<file path="src/rtl/wb2axil_pkg.sv">
// Shared types and constants for the Wishbone-to-AXI4-Lite bridge.
package wb2axil_pkg;
  typedef enum logic [2:0] {IDLE, WADDR, WRESP, RADDR, RDATA, ACK} state_e;
  localparam logic [1:0]  AXI_RESP_OKAY = 2'b00;
  localparam logic [31:0] ERR_DATA      = 32'hDEADBEEF;
endpackage

</file>
<file path="src/rtl/wb2axil_if.sv">
// Wishbone slave + AXI4-Lite master signal bundle. The slave modport is the
// bridge's view; the master modport is the surrounding system's view.
interface wb2axil_if #(parameter int AXI_ADDR_W = 16);
  logic                  wbs_cyc_i, wbs_stb_i, wbs_we_i;
  logic [3:0]            wbs_sel_i;
  logic [31:0]           wbs_adr_i, wbs_dat_i;
  logic                  wbs_ack_o;
  logic [31:0]           wbs_dat_o;
  logic [AXI_ADDR_W-1:0] m_awaddr, m_araddr;
  logic                  m_awvalid, m_awready;
  logic [31:0]           m_wdata, m_rdata;
  logic [3:0]            m_wstrb;
  logic                  m_wvalid, m_wready;
  logic [1:0]            m_bresp, m_rresp;
  logic                  m_bvalid, m_bready;
  logic                  m_arvalid, m_arready;
  logic                  m_rvalid, m_rready;

  modport slave (
    input  wbs_cyc_i, wbs_stb_i, wbs_we_i, wbs_sel_i, wbs_adr_i, wbs_dat_i,
           m_awready, m_wready, m_bresp, m_bvalid, m_arready,
           m_rdata, m_rresp, m_rvalid,
    output wbs_ack_o, wbs_dat_o, m_awaddr, m_awvalid, m_wdata, m_wstrb,
           m_wvalid, m_bready, m_araddr, m_arvalid, m_rready
  );

  modport master (
    output wbs_cyc_i, wbs_stb_i, wbs_we_i, wbs_sel_i, wbs_adr_i, wbs_dat_i,
           m_awready, m_wready, m_bresp, m_bvalid, m_arready,
           m_rdata, m_rresp, m_rvalid,
    input  wbs_ack_o, wbs_dat_o, m_awaddr, m_awvalid, m_wdata, m_wstrb,
           m_wvalid, m_bready, m_araddr, m_arvalid, m_rready
  );
endinterface

</file>
<file path="src/rtl/wb2axil_bridge.sv">
// Single-outstanding Wishbone slave to AXI4-Lite master bridge.
// Define WB2AXIL_TIMEOUT_EN to abort stalled AXI transfers after TIMEOUT_CYCLES.
module wb2axil_bridge
  import wb2axil_pkg::*;
#(
  parameter int AXI_ADDR_W     = 16,
  parameter int TIMEOUT_CYCLES = 255
) (
  input  logic wb_clk_i,
  input  logic wb_rst_i,
  wb2axil_if.slave bus
);

  state_e                state, state_n, fin_st;
  logic [AXI_ADDR_W-1:0] adr_q;
  logic [31:0]           dat_q;
  logic [3:0]            sel_q;
  logic                  aw_done, w_done;
  logic                  req, aw_hs, w_hs, to_hit;
  logic [35:0]           unused_bits;

  assign req    = bus.wbs_cyc_i && bus.wbs_stb_i;
  assign aw_hs  = bus.m_awvalid && bus.m_awready;
  assign w_hs   = bus.m_wvalid && bus.m_wready;
  // An abandoned Wishbone cycle still drains the AXI side but gets no ack.
  assign fin_st = bus.wbs_cyc_i ? ACK : IDLE;
  assign unused_bits = {bus.wbs_adr_i, bus.m_bresp, bus.m_rresp};

`ifdef WB2AXIL_TIMEOUT_EN
  localparam int CNT_W = $clog2(TIMEOUT_CYCLES + 1);
  logic [CNT_W-1:0] to_cnt;
  logic             busy;

  assign busy   = (state == WADDR) || (state == WRESP) ||
                  (state == RADDR) || (state == RDATA);
  assign to_hit = busy && (to_cnt == CNT_W'(TIMEOUT_CYCLES - 1));

  always_ff @(posedge wb_clk_i) begin
    if (!wb_rst_i || !busy || state_n != state) to_cnt <= '0;
    else                                        to_cnt <= to_cnt + 1'b1;
  end
`else
  logic [31:0] unused_timeout;
  assign unused_timeout = TIMEOUT_CYCLES;
  assign to_hit = 1'b0;
`endif

  always_ff @(posedge wb_clk_i) begin
    if (!wb_rst_i) state <= IDLE;
    else           state <= state_n;
  end

  always_comb begin
    state_n = state;
    case (state)
      IDLE:  if (req) state_n = bus.wbs_we_i ? WADDR : RADDR;
      WADDR: if ((aw_done || aw_hs) && (w_done || w_hs)) state_n = WRESP;
      WRESP: if (bus.m_bvalid) state_n = fin_st;
      RADDR: if (bus.m_arready) state_n = RDATA;
      RDATA: if (bus.m_rvalid) state_n = fin_st;
      ACK:   state_n = IDLE;
      default: state_n = IDLE;
    endcase
    if (to_hit) state_n = fin_st;
  end

  always_comb begin
    bus.m_awvalid = 1'b0;
    bus.m_wvalid  = 1'b0;
    bus.m_bready  = 1'b0;
    bus.m_arvalid = 1'b0;
    bus.m_rready  = 1'b0;
    bus.wbs_ack_o = 1'b0;
    case (state)
      WADDR: begin
        bus.m_awvalid = !aw_done;
        bus.m_wvalid  = !w_done;
      end
      WRESP:   bus.m_bready  = 1'b1;
      RADDR:   bus.m_arvalid = 1'b1;
      RDATA:   bus.m_rready  = 1'b1;
      ACK:     bus.wbs_ack_o = 1'b1;
      default: ;
    endcase
  end

  assign bus.m_awaddr = adr_q;
  assign bus.m_araddr = adr_q;
  assign bus.m_wdata  = dat_q;
  assign bus.m_wstrb  = sel_q;

  // Payload only loads in IDLE, so it is frozen while any valid is up.
  always_ff @(posedge wb_clk_i) begin
    if (!wb_rst_i) begin
      adr_q         <= '0;
      dat_q         <= '0;
      sel_q         <= '0;
      aw_done       <= 1'b0;
      w_done        <= 1'b0;
      bus.wbs_dat_o <= '0;
    end else begin
      if (state == IDLE && req) begin
        adr_q   <= bus.wbs_adr_i[AXI_ADDR_W-1:0];
        dat_q   <= bus.wbs_dat_i;
        sel_q   <= bus.wbs_sel_i;
        aw_done <= 1'b0;
        w_done  <= 1'b0;
      end else begin
        if (aw_hs) aw_done <= 1'b1;
        if (w_hs)  w_done  <= 1'b1;
      end
      if (to_hit && (state == RADDR || state == RDATA))
        bus.wbs_dat_o <= ERR_DATA;
      else if (state == RDATA && bus.m_rvalid)
        bus.wbs_dat_o <= (bus.m_rresp == AXI_RESP_OKAY) ? bus.m_rdata : ERR_DATA;
    end
  end

endmodule

</file>
<file path="src/flat_wrapper.sv">
// flat-port wrapper written by rule: the top's interface ports become plain ports
module wb2axil_bridge_flat import wb2axil_pkg::*;
#(
  parameter int AXI_ADDR_W     = 16,
  parameter int TIMEOUT_CYCLES = 255
)
  (wb_clk_i, wb_rst_i, bus_wbs_cyc_i, bus_wbs_stb_i, bus_wbs_we_i, bus_wbs_sel_i, bus_wbs_adr_i, bus_wbs_dat_i, bus_m_awready, bus_m_wready, bus_m_bresp, bus_m_bvalid, bus_m_arready, bus_m_rdata, bus_m_rresp, bus_m_rvalid, bus_wbs_ack_o, bus_wbs_dat_o, bus_m_awaddr, bus_m_awvalid, bus_m_wdata, bus_m_wstrb, bus_m_wvalid, bus_m_bready, bus_m_araddr, bus_m_arvalid, bus_m_rready);
  wb2axil_if #(.AXI_ADDR_W(AXI_ADDR_W)) bus_i ();
  input  logic wb_clk_i;
  input  logic wb_rst_i;
  input wire logic [$bits(bus_i.wbs_cyc_i)-1:0] bus_wbs_cyc_i;
  input wire logic [$bits(bus_i.wbs_stb_i)-1:0] bus_wbs_stb_i;
  input wire logic [$bits(bus_i.wbs_we_i)-1:0] bus_wbs_we_i;
  input wire logic [$bits(bus_i.wbs_sel_i)-1:0] bus_wbs_sel_i;
  input wire logic [$bits(bus_i.wbs_adr_i)-1:0] bus_wbs_adr_i;
  input wire logic [$bits(bus_i.wbs_dat_i)-1:0] bus_wbs_dat_i;
  input wire logic [$bits(bus_i.m_awready)-1:0] bus_m_awready;
  input wire logic [$bits(bus_i.m_wready)-1:0] bus_m_wready;
  input wire logic [$bits(bus_i.m_bresp)-1:0] bus_m_bresp;
  input wire logic [$bits(bus_i.m_bvalid)-1:0] bus_m_bvalid;
  input wire logic [$bits(bus_i.m_arready)-1:0] bus_m_arready;
  input wire logic [$bits(bus_i.m_rdata)-1:0] bus_m_rdata;
  input wire logic [$bits(bus_i.m_rresp)-1:0] bus_m_rresp;
  input wire logic [$bits(bus_i.m_rvalid)-1:0] bus_m_rvalid;
  output wire logic [$bits(bus_i.wbs_ack_o)-1:0] bus_wbs_ack_o;
  output wire logic [$bits(bus_i.wbs_dat_o)-1:0] bus_wbs_dat_o;
  output wire logic [$bits(bus_i.m_awaddr)-1:0] bus_m_awaddr;
  output wire logic [$bits(bus_i.m_awvalid)-1:0] bus_m_awvalid;
  output wire logic [$bits(bus_i.m_wdata)-1:0] bus_m_wdata;
  output wire logic [$bits(bus_i.m_wstrb)-1:0] bus_m_wstrb;
  output wire logic [$bits(bus_i.m_wvalid)-1:0] bus_m_wvalid;
  output wire logic [$bits(bus_i.m_bready)-1:0] bus_m_bready;
  output wire logic [$bits(bus_i.m_araddr)-1:0] bus_m_araddr;
  output wire logic [$bits(bus_i.m_arvalid)-1:0] bus_m_arvalid;
  output wire logic [$bits(bus_i.m_rready)-1:0] bus_m_rready;
  assign bus_i.wbs_cyc_i = bus_wbs_cyc_i;
  assign bus_i.wbs_stb_i = bus_wbs_stb_i;
  assign bus_i.wbs_we_i = bus_wbs_we_i;
  assign bus_i.wbs_sel_i = bus_wbs_sel_i;
  assign bus_i.wbs_adr_i = bus_wbs_adr_i;
  assign bus_i.wbs_dat_i = bus_wbs_dat_i;
  assign bus_i.m_awready = bus_m_awready;
  assign bus_i.m_wready = bus_m_wready;
  assign bus_i.m_bresp = bus_m_bresp;
  assign bus_i.m_bvalid = bus_m_bvalid;
  assign bus_i.m_arready = bus_m_arready;
  assign bus_i.m_rdata = bus_m_rdata;
  assign bus_i.m_rresp = bus_m_rresp;
  assign bus_i.m_rvalid = bus_m_rvalid;
  assign bus_wbs_ack_o = bus_i.wbs_ack_o;
  assign bus_wbs_dat_o = bus_i.wbs_dat_o;
  assign bus_m_awaddr = bus_i.m_awaddr;
  assign bus_m_awvalid = bus_i.m_awvalid;
  assign bus_m_wdata = bus_i.m_wdata;
  assign bus_m_wstrb = bus_i.m_wstrb;
  assign bus_m_wvalid = bus_i.m_wvalid;
  assign bus_m_bready = bus_i.m_bready;
  assign bus_m_araddr = bus_i.m_araddr;
  assign bus_m_arvalid = bus_i.m_arvalid;
  assign bus_m_rready = bus_i.m_rready;
  wb2axil_bridge #(.AXI_ADDR_W(AXI_ADDR_W), .TIMEOUT_CYCLES(TIMEOUT_CYCLES)) u_core (.wb_clk_i(wb_clk_i), .wb_rst_i(wb_rst_i), .bus(bus_i));
endmodule
</file>
<file path="config.mk">
export PLATFORM = asap7
export DESIGN_NAME = wb2axil_bridge_flat
export DESIGN_NICKNAME = d
export VERILOG_FILES = /design/src/rtl/wb2axil_pkg.sv /design/src/rtl/wb2axil_if.sv /design/src/rtl/wb2axil_bridge.sv /design/src/flat_wrapper.sv
export SDC_FILE = /design/constraint.sdc
export NUM_CORES = 1
export LEC_CHECK = 0
export BUFFER_PORTS_ARGS = -buffer_cell BUFx2_ASAP7_75t_R
export CAP_MARGIN = 20
export CORE_AREA = 1.5 1.5 16.3 10.6
export CORNER = WC
export CTS_CLUSTER_DIAMETER = 20
export DETAILED_ROUTE_END_ITERATION = 12
export DIE_AREA = 0 0 17.8 12.1
export PLACE_DENSITY = 0.87
export SYNTH_ARGS = -nofsm -noshare
export SYNTH_HDL_FRONTEND = slang
export SYNTH_SLANG_ARGS = --single-unit
</file>
<file path="constraint.sdc">
# times in ps, capacitances in fF
create_clock -name wb_clk_i -period 500 [get_ports wb_clk_i]
set_input_delay 100 -clock wb_clk_i [delete_from_list [all_inputs] [get_ports wb_clk_i]]
set_output_delay 100 -clock wb_clk_i [all_outputs]
set_load 1 [all_outputs]
</file>
# After elaboration in Yosys (flattened, before gate mapping)
# Cells that the tools add are included.
# word_totals
elab_cells	47
input_bits	114
register_bits	89
# classes
muxes	15
n_eq_ne	10
n_bitwise	1
n_reduce_logical	14
# op_table
op	count
$mux W32	1
$mux W3	6
$pmux W3 S5	1
$eq A3 B2 Y1 const B	2
$eq A3 B3 Y1 const B	2
$logic_and A1 B1 Y1	6
$mux W1	6
$ne A2 B2 Y1 const B	3
$reduce_and A5 Y1	1
$ne A2 B1 Y1 const B	2
$eq A3 B1 Y1 const B	1
$logic_not A3 Y1	1
$logic_not A1 Y1	2
$logic_not A2 Y1	1
$logic_or A1 B1 Y1	2
$mux W2	1
$reduce_or A2 Y1	1
$not A1 Y1	1

# Depth between registers and ports, before layout
# Gate-level depths: netlist of run 1.
# logic_depth
word_depth	7
ltp_mapped	9

# Worst setup path before layout of run 1
# OpenSTA, ideal clock, no wires.
# synth_path
kind	reg2reg
start	reg u_core.state[2]
end	reg u_core.bus.wbs_dat_o[1] (netlist name)
arrival_time_ps	374.1
slack_ps	118.0
synth_period_minus_slack_ps	382.0
path_stages_with_launch	10
required_ps	492.1
setup_time_ps	7.9
n_path_buf	4
path_cell_list	DFFHQNx1 -> BUFx12f -> INVx5 -> AND3x1 -> BUFx6f -> NAND2x2 -> BUFx6f -> OR3x1 -> OA211x2 -> BUFx6f
# synth_via
elab_chain_len	2
# synth_rtl
element	line	rtl
from (decl)	wb2axil_bridge.sv:14	state_e state, state_n, fin_st;
from (signal assigned)	wb2axil_bridge.sv:50	else state <= state_n;
$eq A3 B3 Y1	n/a	
$logic_and A1 B1 Y1	wb2axil_bridge.sv:114	else if (state == RDATA && bus.m_rvalid)
# No other way between the ends.
# A chain may end at the register's enable or synchronous reset.

# Worst setup path after layout of run 1
# layout_path
start	reg u_core.state[2]
end	out bus_m_wvalid
# layout_via
elab_chain_len	2
# layout_rtl
element	line	rtl
$eq A3 B1 Y1	wb2axil_bridge.sv:74	case (state)
$mux W1	wb2axil_bridge.sv:74	
to (decl)	flat_wrapper.sv:31	output wire logic [$bits(bus_i.m_wvalid)-1:0] bus_m_wvalid;
# No other way between the ends.

==> results.cfg, run 1 <==
[status]
run_status = complete, no violations

[clocking]
cts.htree.levels = 3
cts_hold_buf = 0
cts_root_buffer = BUFx4
cts.path.max_buffers = 2
cts_tree = built
clock_sinks = 89
clk_latency_ps = 93
numCtsBuffers = 9
clk_pin_slew_ps = 40

[synthesis]
ys_seq_area_share_pct = 41.2
ys_types = 26
syn-instance-count = 521
yosysWarningCount = 1
syn_nets = 635
ys_ff_latch = 89
syn-cell-area_sq_um = 63.0
syn_area_per_cell_sq_um = 0.121

[global_route]
grt_pass1_vias = 4428
grt_first_pass_wirelength_microns = 2250
grt.overflow.total = 0
grt_max_degree = 55
global_route.usage.total_pct = 8.03

[worst_setup_path]
slowest_stage = DFFHQNx1
critPathRequiredTime_ps = 400
max_stage_delay_ps = 137
setup.worst_path.class = flip-flop to output pin
worst-path-max-fanout = 9
worstPathCellList = AND3x1, AND2x2, BUFx2
path_buf_inv = 1
end_kind = output pin
critical_path.top_delay_family = flip-flops
crit_arrival_ps = 377
critPathLaunchType = flip-flop

[drt]
drtIter0Drc = 84
avgRoutedWirePerCell_microns = 2.17
m2_length_microns = 536
dr.pass1.iters = 4
vias_per_cell = 6.88
wl_m3_microns = 595
drt.antenna.violating_nets = 0
wirelength_microns = 1480
wl_m4_microns = 253
drc_errors = 0
num_vias = 4689

[pwr]
p_leak_uw = 0.963
power_density_nw_per_um2 = 8110
vdd_drop_max_mv = 2.53

[finish]
drive_gt1_share_pct = 53.9
antenna_cells = 0
fin_nets = 726
area.growth.synth_to_final_pct = 12.0
final_core_util_pct = 53.7

[placement]
place_congestion = 0.546
hpwl_microns = 1130
numPortBuffers = 201

[die]
die_w_microns = 17.8
core.rowCount = 33
start_util_pct = 48.0
ioPinCount = 220
dieArea_sq_um = 215
die_h_microns = 12.1
core_sq_um = 131

[sta]
period_share_pct = 95.4
setup_violations = 0
hold_violations = 0
rsz0062_at_grt = false
fin_setup_tns_ps = 0
fin_skew_ps = 6.38
period_needed_ps = 477
worst_pin_slew_ps = 291
slew_headroom_pct = 9.05
report.final.slew_viol_count = 0
fmax_mhz = 2100

[flow_run]
maxCapViolations = 0

[worst_hold_path]
hold_class = input pin to flip-flop
## flip-flops by register name (all words and copies together) (netlist names)
name and count:
u_core.aw_done 1, u_core.bus.m_araddr 16, u_core.bus.m_wdata 32, u_core.bus.m_wstrb 4, u_core.bus.wbs_dat_o 32, u_core.state 3
u_core.w_done 1
## synth_stat cells
cell type,count,area (sq um)
AND4x1,1,0.102
OA211x2,78,9.10
AND4x2,2,0.233
OAI22x1,1,0.146
AOI21x1,1,0.117
OR2x4,1,0.117
NOR2x1,2,0.175
BUFx2,99,7.22
OR4x2,2,0.233
OR4x1,1,0.102
OA21x2,9,0.919
BUFx5,2,0.233
INVx1,89,3.89
BUFx12f,1,0.262
OR3x1,24,2.10
NAND2x2,2,0.292
DFFHQNx1,89,26.0
NAND2x1,2,0.175
INVx5,1,0.102
AO32x1,1,0.117
AND2x2,11,0.962
AND3x1,17,1.49
BUFx3,2,0.175
AO21x1,56,4.90
BUFx6f,26,3.79
MAJx2,1,0.131
## worst paths after layout
kind,start,endpoint,slack [ps],depth (start not counted)
setup / recovery,u_core.state[2],bus_m_wvalid,23,3
hold / removal,bus_wbs_dat_i[0],u_core.bus.m_wdata[0],51,2
setup reg to reg,u_core.state[2],u_core.bus.m_wstrb[3],61,3
hold reg to reg,u_core.bus.wbs_dat_o[31],u_core.bus.wbs_dat_o[31],114,2
## placed cells by master (no fill, tap or decap), drive strengths merged
cell type / netlist / routed
AND2: 11 / 11
AND3: 17 / 17
AND4: 3 / 3
AO21: 56 / 56
AO32: 1 / 1
AOI21: 1 / 1
BUF: 130 / 222
DFFHQN: 89 / 89
INV: 90 / 93
MAJ: 1 / 1
NAND2: 4 / 4
NOR2: 2 / 2
OA21: 9 / 9
OA211: 78 / 78
OAI22: 1 / 1
OR2: 1 / 1
OR3: 24 / 24
OR4: 3 / 3
## per-layer routing
metal	vias up	track usage [%]	part of all wire [%]
M1	1808	-	-
M2	2358	16.9	36
M3	411	13.6	40
M4	112	6.27	17
M5	0	3.00	6.5
M6	0	0	0
M7	-	0	0
## stage by stage
stage | setup slack, ps | cell area [sq um] | total power, uW | hold slack, ps | instances
floorplan | 118 | 63.0 | 462 | 122 | 521
global placement | 75.2 | 68.5 | 467 | 114 | 665
detailed placement | 68.9 | 68.5 | 472 | 113 | 665
CTS | 8.96 | 70.4 | 573 | 48.3 | 680
global route | 8.23 | 70.6 | 593 | 42.9 | 682
finish | 22.8 | 70.6 | 572 | 51.0 | 682
## power by group
| part | internal [uW] | switching [uW] |
|---|---|---|
| Clock | 51.5 | 55.7 |
| Sequential | 231 | 14.1 |
| Combinational | 116 | 103 |
| Total | 399 | 172 |
## cell type report
type | instances | area [sq um]
Fill cell | 637 | 60.8
Sequential cell | 89 | 26.0
Multi-Input combinational cell | 212 | 21.4
Timing Repair Buffer | 210 | 15.4
Inverter | 90 | 3.99
Tap cell | 66 | 1.92
Clock buffer | 12 | 1.63
Clock inverter | 3 | 0.248
## logic make-up after synthesis
logic type | count (synthesis) | synth area share [%]
AND/OR/NAND/NOR | 65 | 9.48
AO/OA/AOI/OAI | 146 | 24.3
adder cells (fa/ha/maj) | 1 | 0.208
flip-flops | 89 | 41.2
buffers and inverters | 220 | 24.9
## what timing repair did
item | 4_1_cts | 5_1_grt
setup buffers | 0 | 2
setup endpoints to repair | 0 | 2
resized for setup | 0 | 0
Power figures use the tool's default switching activity.
==> run 2, diff against run 1 <==
- CORE_AREA: 1.5 1.5 16.3 10.6 -> 1.5 1.5 16.9 11
- DIE_AREA: 0 0 17.8 12.1 -> 0 0 18.4 12.5
- PLACE_DENSITY: 0.87 -> 0.82
==> results.cfg, run 2 (synthesized netlist as in run 1, its figures left out) <==
[die]
start_util_pct = 44.8
die_w_microns = 18.4
core_sq_um = 141
dieArea_sq_um = 230
die_h_microns = 12.5
core.rowCount = 34
ioPinCount = 220

[finish]
drive_gt1_share_pct = 54.3
multi_input_area_sq_um = 21.4
antenna_cells = 0
fillerInstances = 721
area.growth.synth_to_final_pct = 13.1
seqCellArea_sq_um = 26.0
final_cell_mix = BUFx2, INVx1, DFFHQNx1
fin_nets = 730
layout_commonest_cell = BUFx2

[clocking]
cts_root_buffer = BUFx4
clk_latency_ps = 96
numCtsBuffers = 9
cts_hold_buf = 0
cts.htree.levels = 3
cts_tree = built
clock_sinks = 89
cts.path.max_buffers = 2
clk_pin_slew_ps = 44

[worst_setup_path]
critical_path.top_delay_family = flip-flops
crit_arrival_ps = 384
worst-path-max-fanout = 9
setup.worst_path.class = flip-flop to output pin
end_kind = output pin
max_stage_delay_ps = 139
worstPathCellList = AND3x1, AND2x2, BUFx2
path_buf_inv = 1
critPathRequiredTime_ps = 400
critPathLaunchType = flip-flop
slowest_stage = DFFHQNx1

[sta]
fmax_mhz = 2070
period_needed_ps = 484
hold_violations = 0
setup_violations = 0
hold_ws_ps = 48.1
worst_pin_slew_ps = 195
slew_headroom_pct = 39.2
rsz0062_at_grt = false
period_share_pct = 96.8
fin_skew_ps = 8.01
report.final.slew_viol_count = 0
fin_setup_tns_ps = 0

[drt]
dr.pass1.iters = 2
avgRoutedWirePerCell_microns = 2.21
drc_errors = 0
wirelength_microns = 1520
wl_m4_microns = 240
vias_per_cell = 6.92
num_vias = 4769
drt.antenna.violating_nets = 0
drtIter0Drc = 127
m2_length_microns = 585
top_layer_used = M5
wl_m3_microns = 603

[flow_run]
maxCapViolations = 0

[placement]
place_congestion = 0.544
numPortBuffers = 201
hpwl_microns = 1170

[pwr]
power_density_nw_per_um2 = 8250
vdd_drop_max_mv = 2.33
p_leak_uw = 0.976

[worst_hold_path]
hold_class = input pin to flip-flop

[global_route]
grt_max_degree = 39
grt_pass1_vias = 4483
global_route.usage.total_pct = 7.81
grt_first_pass_wirelength_microns = 2310
grt.overflow.total = 0

[status]
run_status = complete, no violations
[run 2: cell types whose count changed in the layout (fill, tap and decap cells not counted)]
cell	delta
BUFx24	+1
BUFx2	+6
INVx3	-1
BUFx6f	+1
BUFx3	-1
BUFx10	-1
[run 2: area by class of cell]
type	count	share of cell area (%)
clock buffers	14	2.82
flip-flops and latches	89	36.4
repair buffers	214	22.1
well taps	68	2.78
inverters	90	5.60
clock inverters	2	0.245
multi-input cells	212	30.0
[run 2: layer usage]
metal  track usage [%]  up-vias
M7                   0        -
M6                   0        0
M5                2.69        0
M1                   -     1817
M2                16.9     2438
M4                5.78      109
M3                13.2      405
[run 2: stage by stage]
step / instances / total power [uW] / instance area (sq um) / utilization [%] / setup WS, ps
2_1_floorplan: 521 / 462 / 63.0 / - / 118
3_3_place_gp: 670 / 470 / 68.9 / 48.9 / 70.9
3_5_place_dp: 670 / 474 / 68.9 / 48.9 / 58.8
4_1_cts: 686 / 588 / 71.1 / 50.5 / 5.04
5_1_grt: 689 / 608 / 71.3 / 50.6 / 5.02
6_report: 689 / 588 / 71.3 / 50.6 / 15.8
[run 2: path summary, 6_finish.rpt]
kind / cells past startpoint / start / end / slack, ps
worst min-delay path: 2 / bus_wbs_dat_i[0] / u_core.bus.m_wdata[0] / 48
worst max-delay path: 3 / u_core.state[2] / bus_m_wvalid / 16
worst max register to register: 5 / u_core.state[2] / u_core.bus.wbs_dat_o[4] / 49
worst min register to register: 2 / u_core.bus.wbs_dat_o[1] / u_core.bus.wbs_dat_o[1] / 114
[run 2: repair_timing]
action | in CTS | in global routing
gates resized for setup | 0 | 0
endpoints found under the setup margin | 0 | 2
setup buffers | 0 | 3
[run 2: power breakdown]
part           leakage [uW]  switching [uW]  internal [uW]
Clock                0.0403            56.9           63.0
Sequential            0.235            13.2            231
Combinational         0.701             105            119
==> run 3, diff against run 2 <==
- ABC_AREA: unset -> 1
- CORE_AREA: 1.5 1.5 16.9 11 -> 1.5 1.5 12.1 14.4
- DIE_AREA: 0 0 18.4 12.5 -> 0 0 13.6 15.9
- clock period: 500 -> 600 ps (I/O delays scaled with it)
==> results.cfg, run 3 <==
[status]
run_status = complete, no violations

[worst_setup_path]
critPathRequiredTime_ps = 480
critPathLaunchType = flip-flop
end_kind = output pin
setup.worst_path.class = flip-flop to output pin
crit_arrival_ps = 420
worst-path-max-fanout = 8

[drt]
vias_per_cell = 5.98
dr.pass1.iters = 2
wl_m4_microns = 230
m2_length_microns = 551
num_vias = 4426
avgRoutedWirePerCell_microns = 1.95
drtIter0Drc = 59
wirelength_microns = 1440
drc_errors = 0
wl_m3_microns = 577
drt.antenna.violating_nets = 0

[die]
ioPinCount = 220
start_util_pct = 43.7
core_sq_um = 134
die_h_microns = 15.9
die_w_microns = 13.6
core.rowCount = 47
dieArea_sq_um = 216

[worst_hold_path]
hold_class = input pin to flip-flop

[placement]
pre_cts_ws_ps = 106
hpwl_microns = 1120
numPortBuffers = 201
place_congestion = 0.565

[global_route]
grt.overflow.total = 0
grt_pass1_vias = 4464
grt_first_pass_wirelength_microns = 2230
global_route.usage.total_pct = 8.01
grt_max_degree = 55

[clocking]
post_cts_resized = 0
cts_root_buffer = BUFx4
clock_sinks = 89
cts_hold_buf = 0
clk_latency_ps = 92
cts_tree = built
postCtsSetupBuffers = 0
cts.path.max_buffers = 2
cts.htree.levels = 3
numCtsBuffers = 9
clk_pin_slew_ps = 39

[sta]
period_needed_ps = 540
fin_skew_ps = 6.14
fin_setup_tns_ps = 0
fmax_mhz = 1850
rsz0062_at_grt = false
hold_violations = 0
setup_violations = 0
worst_pin_slew_ps = 236
fin_ws_ps = 60.0
slew_headroom_pct = 26.3
report.final.slew_viol_count = 0
period_share_pct = 90.0

[synthesis]
synth.most_common_cell = INVx1
synth_area_leaders = DFFHQNx1, OA21x2, INVx1
ys_seq_area_share_pct = 44.2
yosysTopAreaCellShare_pct = 44.2
syn_area_per_cell_sq_um = 0.124
syn-cell-area_sq_um = 58.7
async_flop_share_pct = 0
ys_types = 24
ys_ff_latch = 89
synth-main-ff-cell = DFFHQNx1
yosysWarningCount = 1
yosysTopAreaCell = DFFHQNx1
syn-instance-count = 472
syn_nets = 586
synthTopCellsByCount = INVx1, OA21x2, DFFHQNx1

[finish]
drive_gt1_share_pct = 52.2
antenna_cells = 0
layout_commonest_cell = BUFx2
area.growth.synth_to_final_pct = 27.5
fin_nets = 757
final_cell_mix = BUFx2, INVx1, OA21x2

[pwr]
p_leak_uw = 0.995
vdd_drop_max_mv = 2.24
power_density_nw_per_um2 = 5490

[flow_run]
maxCapViolations = 0
run 3: cell types whose count changed after synthesis, sizes merged, moves of 6 or more:
cell    change
AND2        -7
AND3       +19
AO21       -44
AOI211     +25
BUF        -83
INV        +31
NAND2       +9
NOR2        +6
OA21       +96
OA211      -78
OR3        -24
run 3: cell type report:
cell class / instances / area (sq um)
clock buffers: 14 / 2.04
fillers: 663 / 59.5
inverters: 121 / 5.38
multi-input cells: 215 / 23.5
flip-flops and latches: 89 / 26.0
well taps: 94 / 2.74
repair buffers: 207 / 15.2
run 3: metrics by stage:
step / instance area, sq um / hold WS [ps] / utilization (%) / cells / power, uW
finish: 74.8 / 75.6 / 55.7 / 740 / 410
global placement: 72.8 / 85.5 / 54.2 / 726 / 319
CTS: 74.8 / 73.1 / 55.7 / 740 / 413
global route: 74.8 / 66.7 / 55.7 / 740 / 425
detailed placement: 72.8 / 85.4 / 54.2 / 726 / 322
floorplan: 58.7 / 82.6 / - / 472 / 285
run 3: logic make-up after synthesis:
logic type / Yosys count / synth area share [%]
buffers and inverters: 168 / 15.7
AO/OA/AOI/OAI: 148 / 28.8
AND/OR/NAND/NOR: 67 / 11.4
flip-flops: 89 / 44.2
run 3: worst paths after layout:
kind	start	end	slack, ps	depth (start not counted)
max	u_core.state[0]	bus_m_awvalid	60	4
min	bus_m_rdata[20]	u_core.bus.wbs_dat_o[20]	76	3
max reg2reg	u_core.state[1]	u_core.bus.wbs_dat_o[7]	98	6
min reg2reg	u_core.bus.wbs_dat_o[5]	u_core.bus.wbs_dat_o[5]	86	1
run 3: layer usage:
metal	up-vias	global-route usage [%]	part of all wire, %
M1	1806	-	-
M2	2223	17.0	38
M3	312	13.9	40
M4	85	5.76	16
M5	0	2.96	5.8
M6	0	0	0
M7	-	0	0
run 3: worst max-delay path, stage by stage, from the launching register on:
cell	delay (ps)
DFFHQNx1	127
INVx1	38
AND3x1	82
AND2x2	49
BUFx2	31
run 3: power breakdown:
| group | leakage, uW | switching (uW) | internal [uW] | total, uW |
|---|---|---|---|---|
| logic | 0.722 | 64.0 | 66.0 | 131 |
| clock network | 0.0384 | 43.8 | 51.8 | 95.6 |
| registers | 0.234 | 10.1 | 174 | 184 |
| total | 0.995 | 118 | 292 | 410 |
